## config.mk

```make
export PLATFORM = ihp-sg13g2
export DESIGN_NAME = solver_scheduler
export DESIGN_NICKNAME = d
export VERILOG_FILES = /design/src/rtl/solver_scheduler.sv
export SDC_FILE = /design/constraint.sdc
export NUM_CORES = 1
export LEC_CHECK = 0
export ABC_CLOCK_PERIOD_IN_PS = 2180
export BUFFER_PORTS_ARGS = -buffer_cell sg13g2_buf_2
export CORE_MARGIN = 17
export CORE_UTILIZATION = 45
export DETAILED_ROUTE_END_ITERATION = 8
export PLACE_DENSITY_LB_ADDON = 0.05
export SLEW_MARGIN = 15
export SYNTH_ARGS = -nofsm -noshare
export SYNTH_HDL_FRONTEND = slang
export SYNTH_SLANG_ARGS = --single-unit
```

## constraint.sdc

```tcl
create_clock -name Clk -period 2.18 [get_ports Clk]
set_input_delay 0.218 -clock Clk [delete_from_list [all_inputs] [get_ports Clk]]
set_output_delay 0.218 -clock Clk [all_outputs]
set_load 0.03 [all_outputs]
```

## src/rtl/solver_scheduler.sv

```systemverilog
// solver_scheduler: round-robin sequencer for the shared Solver (optional counters: SOLVER_SCHED_CNT_EN)
module solver_scheduler #(
  parameter int LATENCY = 2
) (
  input  logic        Clk,
  input  logic        Rst_n,
  input  logic        enc_req_valid,
  input  logic [59:0] enc_req_data,
  output logic        enc_req_ready,
  input  logic        dec_req_valid,
  input  logic [77:0] dec_req_data,
  output logic        dec_req_ready,
  input  logic        gen_req_valid,
  output logic        gen_req_ready,
  output logic        rsp_valid,
  input  logic        rsp_ready,
  output logic [1:0]  rsp_src,
  output logic [77:0] rsp_data,
  output logic [59:0] sol_data_1_80,
  output logic [77:0] sol_data_2_96,
  output logic [1:0]  sol_work_2,
  input  logic [77:0] sol_output_1_96,
  input  logic [59:0] sol_output_2_80,
  output logic        busy
`ifdef SOLVER_SCHED_CNT_EN
  ,
  output logic [15:0] cnt_enc,
  output logic [15:0] cnt_dec,
  output logic [15:0] cnt_gen
`endif
);
  typedef enum logic [1:0] {IDLE, WAIT, RESP} state_t;
  state_t state, state_nxt;
  logic [1:0] rr_ptr, grant, c0, c1, c2;
  logic [3:0] valids;
  logic [3:0] cnt;
  logic granted, accept;
  function automatic logic [1:0] nxt(input logic [1:0] p);
    return p == 2'd2 ? 2'd0 : p + 2'd1;
  endfunction
  assign valids = {1'b0, gen_req_valid, dec_req_valid, enc_req_valid};
  // round-robin search starting at rr_ptr; work code equals source code so rsp_src doubles as the op
  always_comb begin
    c0 = rr_ptr;
    c1 = nxt(c0);
    c2 = nxt(c1);
    granted = |valids;
    grant = valids[c0] ? c0 : valids[c1] ? c1 : c2;
    accept = state == IDLE && granted;
    enc_req_ready = accept && grant == 2'd0;
    dec_req_ready = accept && grant == 2'd1;
    gen_req_ready = accept && grant == 2'd2;
    rsp_valid = state == RESP;
    busy = state != IDLE;
    sol_work_2 = state == WAIT ? rsp_src : 2'b11;
    state_nxt = state == IDLE ? (granted ? WAIT : IDLE)
              : state == WAIT ? (cnt == 4'd1 ? RESP : WAIT)
              : (rsp_ready ? IDLE : RESP);
  end
  // state register
  always_ff @(posedge Clk or negedge Rst_n)
    if (!Rst_n) state <= IDLE;
    else state <= state_nxt;
  // operand load on accept, latency countdown and result capture
  always_ff @(posedge Clk or negedge Rst_n) begin
    if (!Rst_n) begin
      rr_ptr <= 2'd0;
      rsp_src <= 2'd0;
      rsp_data <= '0;
      sol_data_1_80 <= '0;
      sol_data_2_96 <= '0;
      cnt <= '0;
    end else begin
      if (accept) begin
        if (grant == 2'd0) sol_data_1_80 <= enc_req_data;
        if (grant == 2'd1) sol_data_2_96 <= dec_req_data;
        rsp_src <= grant;
        cnt <= LATENCY[3:0];
        rr_ptr <= nxt(grant);
      end
      if (state == WAIT) begin
        cnt <= cnt - 4'd1;
        if (cnt == 4'd1) rsp_data <= rsp_src == 2'd0 ? sol_output_1_96 : {18'b0, sol_output_2_80};
      end
    end
  end
`ifdef SOLVER_SCHED_CNT_EN
  logic hs;
  assign hs = rsp_valid && rsp_ready;
  // per-source saturating response counters
  always_ff @(posedge Clk or negedge Rst_n) begin
    if (!Rst_n) begin
      cnt_enc <= '0;
      cnt_dec <= '0;
      cnt_gen <= '0;
    end else if (hs) begin
      if (rsp_src == 2'd0 && cnt_enc != 16'hFFFF) cnt_enc <= cnt_enc + 16'd1;
      if (rsp_src == 2'd1 && cnt_dec != 16'hFFFF) cnt_dec <= cnt_dec + 16'd1;
      if (rsp_src == 2'd2 && cnt_gen != 16'hFFFF) cnt_gen <= cnt_gen + 16'd1;
    end
  end
`endif
endmodule

```

# [Word-level counts from Yosys, hierarchy flattened]
# Cells that the tools add are included.
[op_classes] add_sub_neg=4 order_cmp=2 eq_ne=7 muxes=18 reduce_logical=13
[ops] op="$mux 78" n=1
[ops] op="$mux 2" n=10
[ops] op="$eq 2x2->1 const B" n=4
[ops] op="$mux 4" n=2
[ops] op="$add 2x1->2 const B" n=3
[ops] op="$logic_not 2->1" n=3
[ops] op="$lt 2x3->1 const B" n=2
[ops] op="$reduce_and 2->1" n=3
[ops] op="$bmux 1 s2" n=2
[ops] op="$eq 2x1->1 const B" n=2
[ops] op="$eq 4x1->1 const B" n=1
[ops] op="$logic_and 1x1->1" n=4
[ops] op="$reduce_bool 2->1" n=2
[ops] op="$sub 4x1->4 const B" n=1
[ops] op="$mux 1" n=3
[ops] op="$reduce_or 3->1" n=1
[totals] reg_bits=226 inputBits=282 elab_cells=51

# [Logic depth before layout (Yosys ltp)]
# Gate-level depths: netlist of the first run.
[depth] depth_word=8 ltp_mapped=8 ltp_nobuf=4

# [Worst setup path before layout of the first run]
# No wires, ideal clock.
[synth_path] path_type="reg2out" from="reg rsp_src[0] (netlist name)" to="out enc_req_ready" arrival_ps=990 required_ps=1962 setup_slack_ps=972 stages_incl_launch_ff=8 path_buffers=3 cell_sequence="dfrbpq_1 > buf_16 > and2_1 > a221oi_1 > nand3b_1 > buf_8 > buf_16 > inv_1"
[synth_rtl] element="end, declared" line_no="9" source="output logic enc_req_ready,"

==> results.py, run 1 <==
metrics = {
    "status": {
        "status": "finished, final reports clean",
    },
    "placed_design": {
        "place_area_mm2": 0.02194,
        "hpwlAfterDp_mm": 37.88,
        "gp_congestion": 0.6285,
        "io_buffers": 506,
        "pre_cts_ws_ns": 0.4875,
    },
    "pwr": {
        "peakVddDrop_v": 0.02177,
        "p_leak_nw": 1073,
        "p_per_area_mw_per_mm2": 828.7,
        "p_total_w": 0.01961,
    },
    "yosys": {
        "syn_area_mm2": 0.01732,
        "yosysTopAreaCellShare_pct": 63.65,
        "synth_area_leaders": "dfrbpq_1 (64%), mux2_1 (15%), o21ai_1 (4.5%)",
        "synthSimpleGateAreaFrac_pct": 8.466,
        "ys_warn_count": 1,
        "synth_cell_type_count": 24,
        "synth_comb_area_leader": "multiplexers",
        "synth_area_leader_cell": "dfrbpq_1",
        "synth_most_common_cell": "dfrbpq_1",
        "synth_ff_type": "dfrbpq_1",
        "syn-instance-count": 755,
        "synth_compound_area_share_pct": 7.984,
        "synth.area.mux_share_pct": 14.56,
        "synth_commonest_cells": "dfrbpq_1 (225), mux2_1 (139), nand2_1 (96), o21ai_1 (85), nor2b_1 (62)",
        "ys_seq_area_share_pct": 63.65,
        "synth-xor-area-share_pct": 0.1676,
        "synth-seq-cells": 225,
        "avgSynthCellArea_um2": 22.94,
        "syn_nets": 1037,
    },
    "clock_tree": {
        "cts_hold_repair.buffers": 0,
        "h-tree-depth": 3,
        "postCtsResizedCells": 0,
        "postCtsSetupBuffers": 0,
        "clkSlewWorstSetupHoldPaths_ns": 0.03,
        "cts_tree": "built",
        "numCtsBuffers": 38,
        "insertion_delay_ns": 0.29,
        "clockRootBuffer": "buf_8",
        "clock_sinks": 225,
        "clockBufferDepth": 3,
    },
    "timing": {
        "fmax_mhz": 503.3,
        "tightest_slew_ns": 0.4990,
        "drv_slew": 0,
        "setup_ws_ns": 0.1933,
        "fanout_violations": 0,
        "setup_tns_ns": 0,
        "period_share_pct": 91.13,
        "hold_viol_final": 0,
        "finalSetupViolations": 0,
        "fin_crit_ns": 1.987,
        "relSlewSlack_pct": 80.10,
        "rsz0062_at_grt": "false",
        "fin_skew_ns": 0.004285,
    },
    "layout": {
        "area_growth_pct": 36.62,
        "drive_gt1_share_pct": 40.84,
        "nFillCells": 1885,
        "nets": 1643,
        "fin_area_mm2": 0.02366,
        "antenna_cells": 0,
    },
    "floorplan": {
        "die_h_um": 230.2,
        "ios": 507,
        "core-area_mm2": 0.03775,
        "tap_cells": 0,
        "fp.dieArea_mm2": 0.05298,
        "num_rows": 51,
        "initial_core_util_pct": 45.87,
        "dieWidth_um": 230.2,
    },
    "worst_setup_path": {
        "cp-end-kind": "output port",
        "cp.arrival_ns": 1.77,
        "path_delay_family": "simple AND/OR/NAND/NOR gates",
        "cp_cell_sequence": "buf_1 > and2_1 > a221oi_1 > nand3b_1 > buf_4 > inv_1 > buf_2",
        "worstPathBufferInverterCount": 4,
        "worstPathMaxFanout": 8,
        "worstPathRequired_ns": 1.96,
        "startpoint_type": "register",
        "cp_slowest_cell": "nand3b_1",
        "criticalPathCategory": "register to output port",
        "worst_path_largest_cell_delay_ns": 0.48,
    },
    "detailed_routing": {
        "ant_nets": 0,
        "wl_metal2_mm": 22.56,
        "dr.first_iter.drc_count": 334,
        "wire_per_inst_um": 32.85,
        "drc": 0,
        "via_per_inst": 5.552,
        "vias": 7573,
        "routed_wl_mm": 44.81,
        "metal4_wirelength_um": 734,
        "metal3_length_mm": 21.52,
        "drt_first_pass_iters": 4,
    },
    "global_route": {
        "antenna_found_initial": 0,
        "globalRouteOverflowTotal": 0,
        "grt_pass1_vias": 8218,
        "grt_max_degree": 9,
        "grt_pass1_wl_mm": 62.86,
        "track_usage_pct": 10.66,
    },
    "flow_run": {
        "drv_cap": 0,
    },
    "hold_path": {
        "hp-class": "primary input to register",
    },
}
worst paths after layout:
path | start | to | slack [ns] | cells past startpoint
setup / recovery | rsp_src[0] | enc_req_ready | 0.19 | 7
hold reg to reg | rsp_data[20] | rsp_data[20] | 0.28 | 2
min in group asynchronous | Rst_n | sol_data_1_80[27] | 0.30 | 2
max in group asynchronous | Rst_n | sol_data_2_96[7] | 1.27 | 4
hold / removal | rsp_ready | state[1] | 0.07 | 2
setup reg to reg | rsp_src[0] | sol_data_1_80[7] | 0.51 | 7
cells by family after synthesis:
group           after synthesis
compound gates              150
xor+xnor                      2
buf+inv                      58
flops                       225
mux                         139
simple gates                181
per-layer routing:
metal | GRT usage, % | up-vias | share of wire, %
Metal4 | 0 | 0 | 1.6
Metal2 | 24.72 | 3508 | 50
Metal1 | - | 3985 | -
Metal5 | 0 | - | 0
Metal3 | 18.49 | 80 | 48
metrics by stage:
stage,utilization (%),cells,hold slack [ns]
after CTS,62.66,1364,0.04286
final,62.66,1364,0.06548
after floorplan,-,755,0.2819
after global routing,62.66,1364,0.04258
after global placement,58.12,1321,0.2706
after detailed placement,58.12,1321,0.2758
area by class of cell:
| class | instances | area, um2 | area share, % |
|---|---|---|---|
| clock buffer | 42 | 1709 | 7.224 |
| inverter | 4 | 21.77 | 0.09203 |
| sequential | 225 | 11020 | 46.59 |
| timing repair buffer | 620 | 5499 | 23.25 |
| multi-input combinational | 472 | 5400 | 22.82 |
| clock inverter | 1 | 5.443 | 0.02301 |
sequential cells by signal (all words and copies together) (netlist names):
name and flops:
cnt 4, c0 1, sol_data_1_80 60, rsp_data 78, sol_data_2_96 78, rsp_src 2, state 2
power by group:
part | switching (W) | internal [W]
logic | 0.00408 | 0.00274
registers | 0.000674 | 0.00840
clock network | 0.00121 | 0.00250
total | 0.00596 | 0.0136
layout by cell type (no fill, tap or decap), drive strengths merged:
cell type | synthesis | routed
buf | 54 | 662
dfrbpq | 225 | 225
mux2 | 139 | 139
nand2 | 96 | 96
o21ai | 85 | 85
nor2b | 62 | 62
a21oi | 60 | 60
nor2 | 7 | 7
or2 | 5 | 5
inv | 4 | 5
nor3 | 3 | 3
a21o | 3 | 3
a221oi | 2 | 2
and2 | 2 | 2
xnor2 | 2 | 2
nand3 | 2 | 2
nand2b | 1 | 1
nor4 | 1 | 1
nand3b | 1 | 1
or4 | 1 | 1
No activity file was read; power rests on OpenSTA's default activity.
==> run 2: changes to the inputs <==
--- a/config.mk
+++ b/config.mk
@@ -10,7 +10,7 @@
 export CORE_MARGIN = 17
 export CORE_UTILIZATION = 45
 export DETAILED_ROUTE_END_ITERATION = 8
-export PLACE_DENSITY_LB_ADDON = 0.05
+export PLACE_DENSITY = 0.83
 export SLEW_MARGIN = 15
 export SYNTH_ARGS = -nofsm -noshare
 export SYNTH_HDL_FRONTEND = slang
==> run 2 against run 1 <==
Compared with the run above:
- via count grew 5.3%
- maximum frequency grew 19%
- wire length grew 5.2%
- count of clock-buffer cells in the layout is the same
- non-clock buffer count grew 4
- cell count grew 0.29%
- design area grew 0.18%
- largest cell class unchanged
- critical path type unchanged
- sequential power grew 0.4%
==> results.py, run 2 (synthesis gave the netlist of run 1 again) <==
metrics = {
    "status": {
        "status": "finished, final reports clean",
    },
    "clock_tree": {
        "cts_hold_repair.buffers": 0,
        "h-tree-depth": 3,
        "numCtsBuffers": 38,
        "postCtsResizedCells": 0,
        "clockRootBuffer": "buf_8",
        "postCtsSetupBuffers": 0,
        "cts_tree": "built",
        "clock_sinks": 225,
        "clkSlewWorstSetupHoldPaths_ns": 0.03,
        "clockBufferDepth": 3,
        "insertion_delay_ns": 0.29,
    },
    "layout": {
        "drive_gt1_share_pct": 40.94,
        "antenna_cells": 0,
        "nets": 1647,
        "seq_area_mm2": 0.01102,
        "multi_input_comb_area_mm2": 0.005400,
        "final_cell_mix": "buf_2 (511), dfrbpq_1 (225), mux2_1 (139), buf_1 (106), nand2_1 (96)",
        "nFillCells": 1730,
        "fin_cells": 1368,
        "top_regs": "rsp_data: 78 flops, sol_data_2_96: 78 flops, sol_data_1_80: 60 flops",
        "layout_commonest_cell": "buf_2",
        "area_growth_pct": 36.87,
    },
    "timing": {
        "drv_slew": 0,
        "setup_tns_ns": 0,
        "fanout_violations": 0,
        "relSlewSlack_pct": 84.75,
        "period_share_pct": 76.33,
        "rsz0062_at_grt": "false",
        "fmax_mhz": 601.0,
        "fin_crit_ns": 1.664,
        "fin_skew_ns": 0.006672,
        "finalSetupViolations": 0,
        "hold-worst-slack_ns": 0.07681,
        "tightest_slew_ns": 0.3824,
        "hold_viol_final": 0,
    },
    "hold_path": {
        "hold-path-cell-count": 2,
        "hold_start": "rsp_ready",
        "hold_path_end": "state[1]",
        "hp-class": "primary input to register",
    },
    "detailed_routing": {
        "routed_wl_mm": 47.14,
        "vias": 7975,
        "via_per_inst": 5.830,
        "ant_nets": 0,
        "wl_metal2_mm": 26.31,
        "dr.first_iter.drc_count": 494,
        "drc": 0,
        "drt_first_pass_iters": 4,
        "wire_per_inst_um": 34.46,
        "metal4_wirelength_mm": 1.130,
        "metal3_length_mm": 19.70,
    },
    "worst_setup_path": {
        "worstPathRequired_ns": 1.96,
        "worstPathMaxFanout": 7,
        "cp.arrival_ns": 1.45,
        "regToRegStartpoint": "rsp_src[0]",
        "reg2reg_depth": 6,
        "startpoint_type": "register",
        "timing.rr.end": "sol_data_2_96[31]",
        "cp-end-kind": "output port",
        "criticalPathCategory": "register to output port",
        "timing.reg2reg.setup_slack_ns": 0.59,
    },
    "global_route": {
        "grt_max_degree": 9,
        "antenna_found_initial": 0,
        "grt_pass1_vias": 8190,
        "grt_pass1_wl_mm": 65.92,
        "globalRouteOverflowTotal": 0,
        "track_usage_pct": 11.11,
    },
    "placed_design": {
        "hpwlAfterDp_mm": 38.34,
        "io_buffers": 506,
        "gp_congestion": 0.5990,
        "dp_cells": 1325,
    },
    "floorplan": {
        "tap_cells": 0,
        "dieWidth_um": 230.2,
        "initial_core_util_pct": 45.87,
        "die_h_um": 230.2,
        "core-area_mm2": 0.03775,
        "ios": 507,
        "fp.dieArea_mm2": 0.05298,
        "num_rows": 51,
    },
    "flow_run": {
        "drv_cap": 0,
    },
    "pwr": {
        "p_leak_nw": 1098,
        "p_per_area_mw_per_mm2": 832.5,
        "peakVddDrop_v": 0.01009,
    },
}
==> run 2: cell count changes in the layout (fill, tap and decap cells not counted) <==
cell	previous run	this run
buf_2	508	511
buf_1	105	106
buf_4	4	3
buf_8	12	13
==> run 2: layout make-up <==
class / count / area share [%]
flip-flops and latches: 225 / 46.51
clock inverters: 1 / 0.02297
inverters: 4 / 0.09186
multi-input cells: 472 / 22.78
clock buffers: 42 / 7.211
repair buffers: 624 / 23.39
==> run 2: worst max-delay path by stage <==
stage	from	end	slack, ns	cells after the start
global route	rsp_src[0]	enc_req_ready	0.37	6
finish	rsp_src[0]	enc_req_ready	0.52	6
CTS	rsp_src[0]	enc_req_ready	0.46	6
floorplan	rsp_src[0]	enc_req_ready	0.97	7
global placement	gen_req_valid	sol_data_2_96[32]	0.59	7
detailed placement	gen_req_valid	sol_data_2_96[31]	0.53	7
==> run 2: routing by layer <==
metal / track usage [%] / share of wire [%] / vias up
Metal1: - / - / 3998
Metal2: 29.17 / 56 / 3803
Metal3: 16.57 / 42 / 174
Metal4: 0 / 2.4 / 0
Metal5: 0 / 0 / -
==> run 2: through the flow <==
| step | worst slack, ns | util, % | total power [W] | instance area, um2 |
|---|---|---|---|---|
| CTS | 0.4617 | 62.78 | 0.01978 | 23700 |
| detailed placement | 0.5254 | 58.24 | 0.01597 | 21990 |
| floorplan | 0.9722 | - | 0.01352 | 17320 |
| global route | 0.3724 | 62.78 | 0.02047 | 23700 |
| finish | 0.5160 | 62.78 | 0.01973 | 23700 |
| global placement | 0.5876 | 58.24 | 0.01576 | 21990 |
==> run 2: report_power, final <==
group	switching, W	internal [W]	total (W)
registers	0.000714	0.00840	0.00912
clock network	0.00122	0.00250	0.00372
logic	0.00417	0.00273	0.00690
==> run 2: critical path: stages, from the launching register on <==
cell,delay [ns]
dfrbpq_1,0.22
and2_1,0.09
a221oi_1,0.20
nand3b_1,0.27
buf_1,0.21
inv_1,0.06
buf_2,0.12
==> run 3: changes to the inputs <==
--- a/config.mk
+++ b/config.mk
@@ -5,7 +5,7 @@
 export SDC_FILE = /design/constraint.sdc
 export NUM_CORES = 1
 export LEC_CHECK = 0
-export ABC_CLOCK_PERIOD_IN_PS = 2180
+export ABC_CLOCK_PERIOD_IN_PS = 1610
 export BUFFER_PORTS_ARGS = -buffer_cell sg13g2_buf_2
 export CORE_MARGIN = 17
 export CORE_UTILIZATION = 45
==> constraint.sdc (replaced) <==
create_clock -name Clk -period 1.61 [get_ports Clk]
set_input_delay 0.161 -clock Clk [delete_from_list [all_inputs] [get_ports Clk]]
set_output_delay 0.161 -clock Clk [all_outputs]
set_load 0.03 [all_outputs]
==> run 3 against run 2 <==
Compared with the run above:
- sequential power rose by 35%
- highest routed layer unchanged
- die area is the same
- cell count increased by 1.6%
- count of clock-buffer cells in the layout did not move
- sequential share of layout area shrank 0.42 points
- critical path type unchanged
- worst setup slack got worse by 0.43 ns
- register-to-register slack worse by 0.37 ns
==> results.py, run 3 (synthesis gave the netlist of run 1 again) <==
metrics = {
    "global_route": {
        "antenna_found_initial": 0,
        "grt_max_degree": 9,
        "grt_pass1_wl_mm": 65.57,
        "globalRouteOverflowTotal": 0,
        "track_usage_pct": 11.04,
        "grt_pass1_vias": 8271,
    },
    "layout": {
        "antenna_cells": 0,
        "top_regs": "rsp_data: 78 flops, sol_data_2_96: 78 flops, sol_data_1_80: 60 flops",
        "final_cell_mix": "buf_2 (518), dfrbpq_1 (225), mux2_1 (139), buf_1 (118), nand2_1 (96)",
        "layout_commonest_cell": "buf_2",
        "drive_gt1_share_pct": 41.08,
        "fin_area_mm2": 0.02392,
        "area_growth_pct": 38.11,
        "nets": 1669,
    },
    "timing": {
        "fmax_mhz": 655.4,
        "drv_slew": 0,
        "hold_viol_final": 0,
        "fin_crit_ns": 1.526,
        "finalSetupViolations": 0,
        "fin_skew_ns": 0.005611,
        "period_share_pct": 94.77,
        "relSlewSlack_pct": 89.63,
        "hold-worst-slack_ns": 0.02418,
        "tightest_slew_ns": 0.2601,
        "fanout_violations": 0,
    },
    "clock_tree": {
        "clock_sinks": 225,
        "clkSlewWorstSetupHoldPaths_ns": 0.02,
        "numCtsBuffers": 38,
        "clockBufferDepth": 3,
        "clockRootBuffer": "buf_8",
        "h-tree-depth": 3,
        "insertion_delay_ns": 0.28,
        "cts_tree": "built",
    },
    "floorplan": {
        "fp.dieArea_mm2": 0.05298,
        "ios": 507,
        "core-area_mm2": 0.03775,
        "num_rows": 51,
        "dieWidth_um": 230.2,
        "initial_core_util_pct": 45.87,
        "tap_cells": 0,
        "die_h_um": 230.2,
    },
    "detailed_routing": {
        "dr.first_iter.drc_count": 493,
        "vias": 7987,
        "drt_first_pass_iters": 4,
        "via_per_inst": 5.746,
        "drc": 0,
        "routed_wl_mm": 46.88,
        "ant_nets": 0,
        "wire_per_inst_um": 33.73,
    },
    "status": {
        "status": "finished, final reports clean",
    },
    "pwr": {
        "peakVddDrop_v": 0.01513,
        "p_leak_nw": 1082,
        "p_per_area_mw_per_mm2": 1119,
    },
    "worst_setup_path": {
        "cp_slowest_cell": "dfrbpq_1",
        "worstPathMaxFanout": 8,
        "regToRegStartpoint": "rsp_src[0]",
        "crit_path_start": "rsp_src[0]",
        "worstPathRequired_ns": 1.45,
        "criticalPathCategory": "register to output port",
        "cp.arrival_ns": 1.36,
        "cp_cell_sequence": "and2_1 > a221oi_1 > nand3b_1 > buf_2 > buf_1 > inv_1 > buf_2",
        "timing.critical_path.mode_cell": "buf_2",
        "cp-end-kind": "output port",
        "worst_path_largest_cell_delay_ns": 0.22,
        "startpoint_type": "register",
    },
    "flow_run": {
        "drv_cap": 0,
    },
    "placed_design": {
        "hpwlAfterDp_mm": 38.90,
        "io_buffers": 506,
        "place_area_mm2": 0.02218,
        "gp_congestion": 0.5909,
    },
    "hold_path": {
        "hp-class": "primary input to register",
        "hold_start": "rsp_ready",
    },
}
==> run 3: cell types whose count changed in the layout (fill, tap and decap cells not counted), sizes merged <==
cell	delta
buf	+22
==> run 3: where the power goes <==
part           switching [W]  total, W  internal [W]
Clock                0.00165   0.00503       0.00338
Combinational        0.00560   0.00939       0.00378
Sequential          0.000959    0.0123        0.0114
==> run 3: final timing paths <==
path | to | slack [ns] | cells past startpoint
max in group asynchronous | rsp_src[0] | 0.85 | 4
max reg2reg | sol_data_1_80[17] | 0.22 | 7
min | state[1] | 0.02 | 2
min in group asynchronous | rsp_data[46] | 0.27 | 2
min reg2reg | rsp_data[69] | 0.28 | 2
max | enc_req_ready | 0.08 | 7
==> run 3: stage by stage <==
stage	utilization [%]	setup WS (ns)	setup TNS, ns	total power [W]	instances
floorplan	-	0.4592	0	0.01830	755
global placement	58.76	0.1912	0	0.02143	1345
detailed placement	58.76	0.1844	0	0.02171	1345
CTS	63.30	0.08238	0	0.02682	1388
global route	63.35	-0.01184	-0.01184	0.02779	1390
finish	63.35	0.08425	0	0.02676	1390
==> run 3: final cells by class <==
type,count,area (um2)
clock buffers,42,1709
clock inverters,1,5.443
fillers,1765,13840
inverters,4,21.77
multi-input cells,472,5401
flip-flops and latches,225,11020
repair buffers,646,5755
==> run 3: routing by layer <==
metal   wire length, um  part of all wire (%)  track usage, %  vias to the layer above
Metal1                -                     -               -                     4041
Metal2            26290                    56           28.90                     3769
Metal3            19210                    41           16.40                      177
Metal4             1380                   2.9          0.1817                        0
Metal5                0                     0               0                        -
==> run 3: critical path: cells and delay by family, from the launching register on <==
family                 cells  cell delay (ns)
buffers and inverters      4             0.42
and+or+nand+nor            2             0.26
DFF                        1             0.22
AOI/OAI and AO/OA          1             0.18
==> run 3: what timing repair did <==
item,in CTS,in global routing
hold buffers,0,0
setup buffers,0,2
pin swaps,0,2
resized for setup,1,0
gates cloned,0,0
setup endpoints to repair,1,2
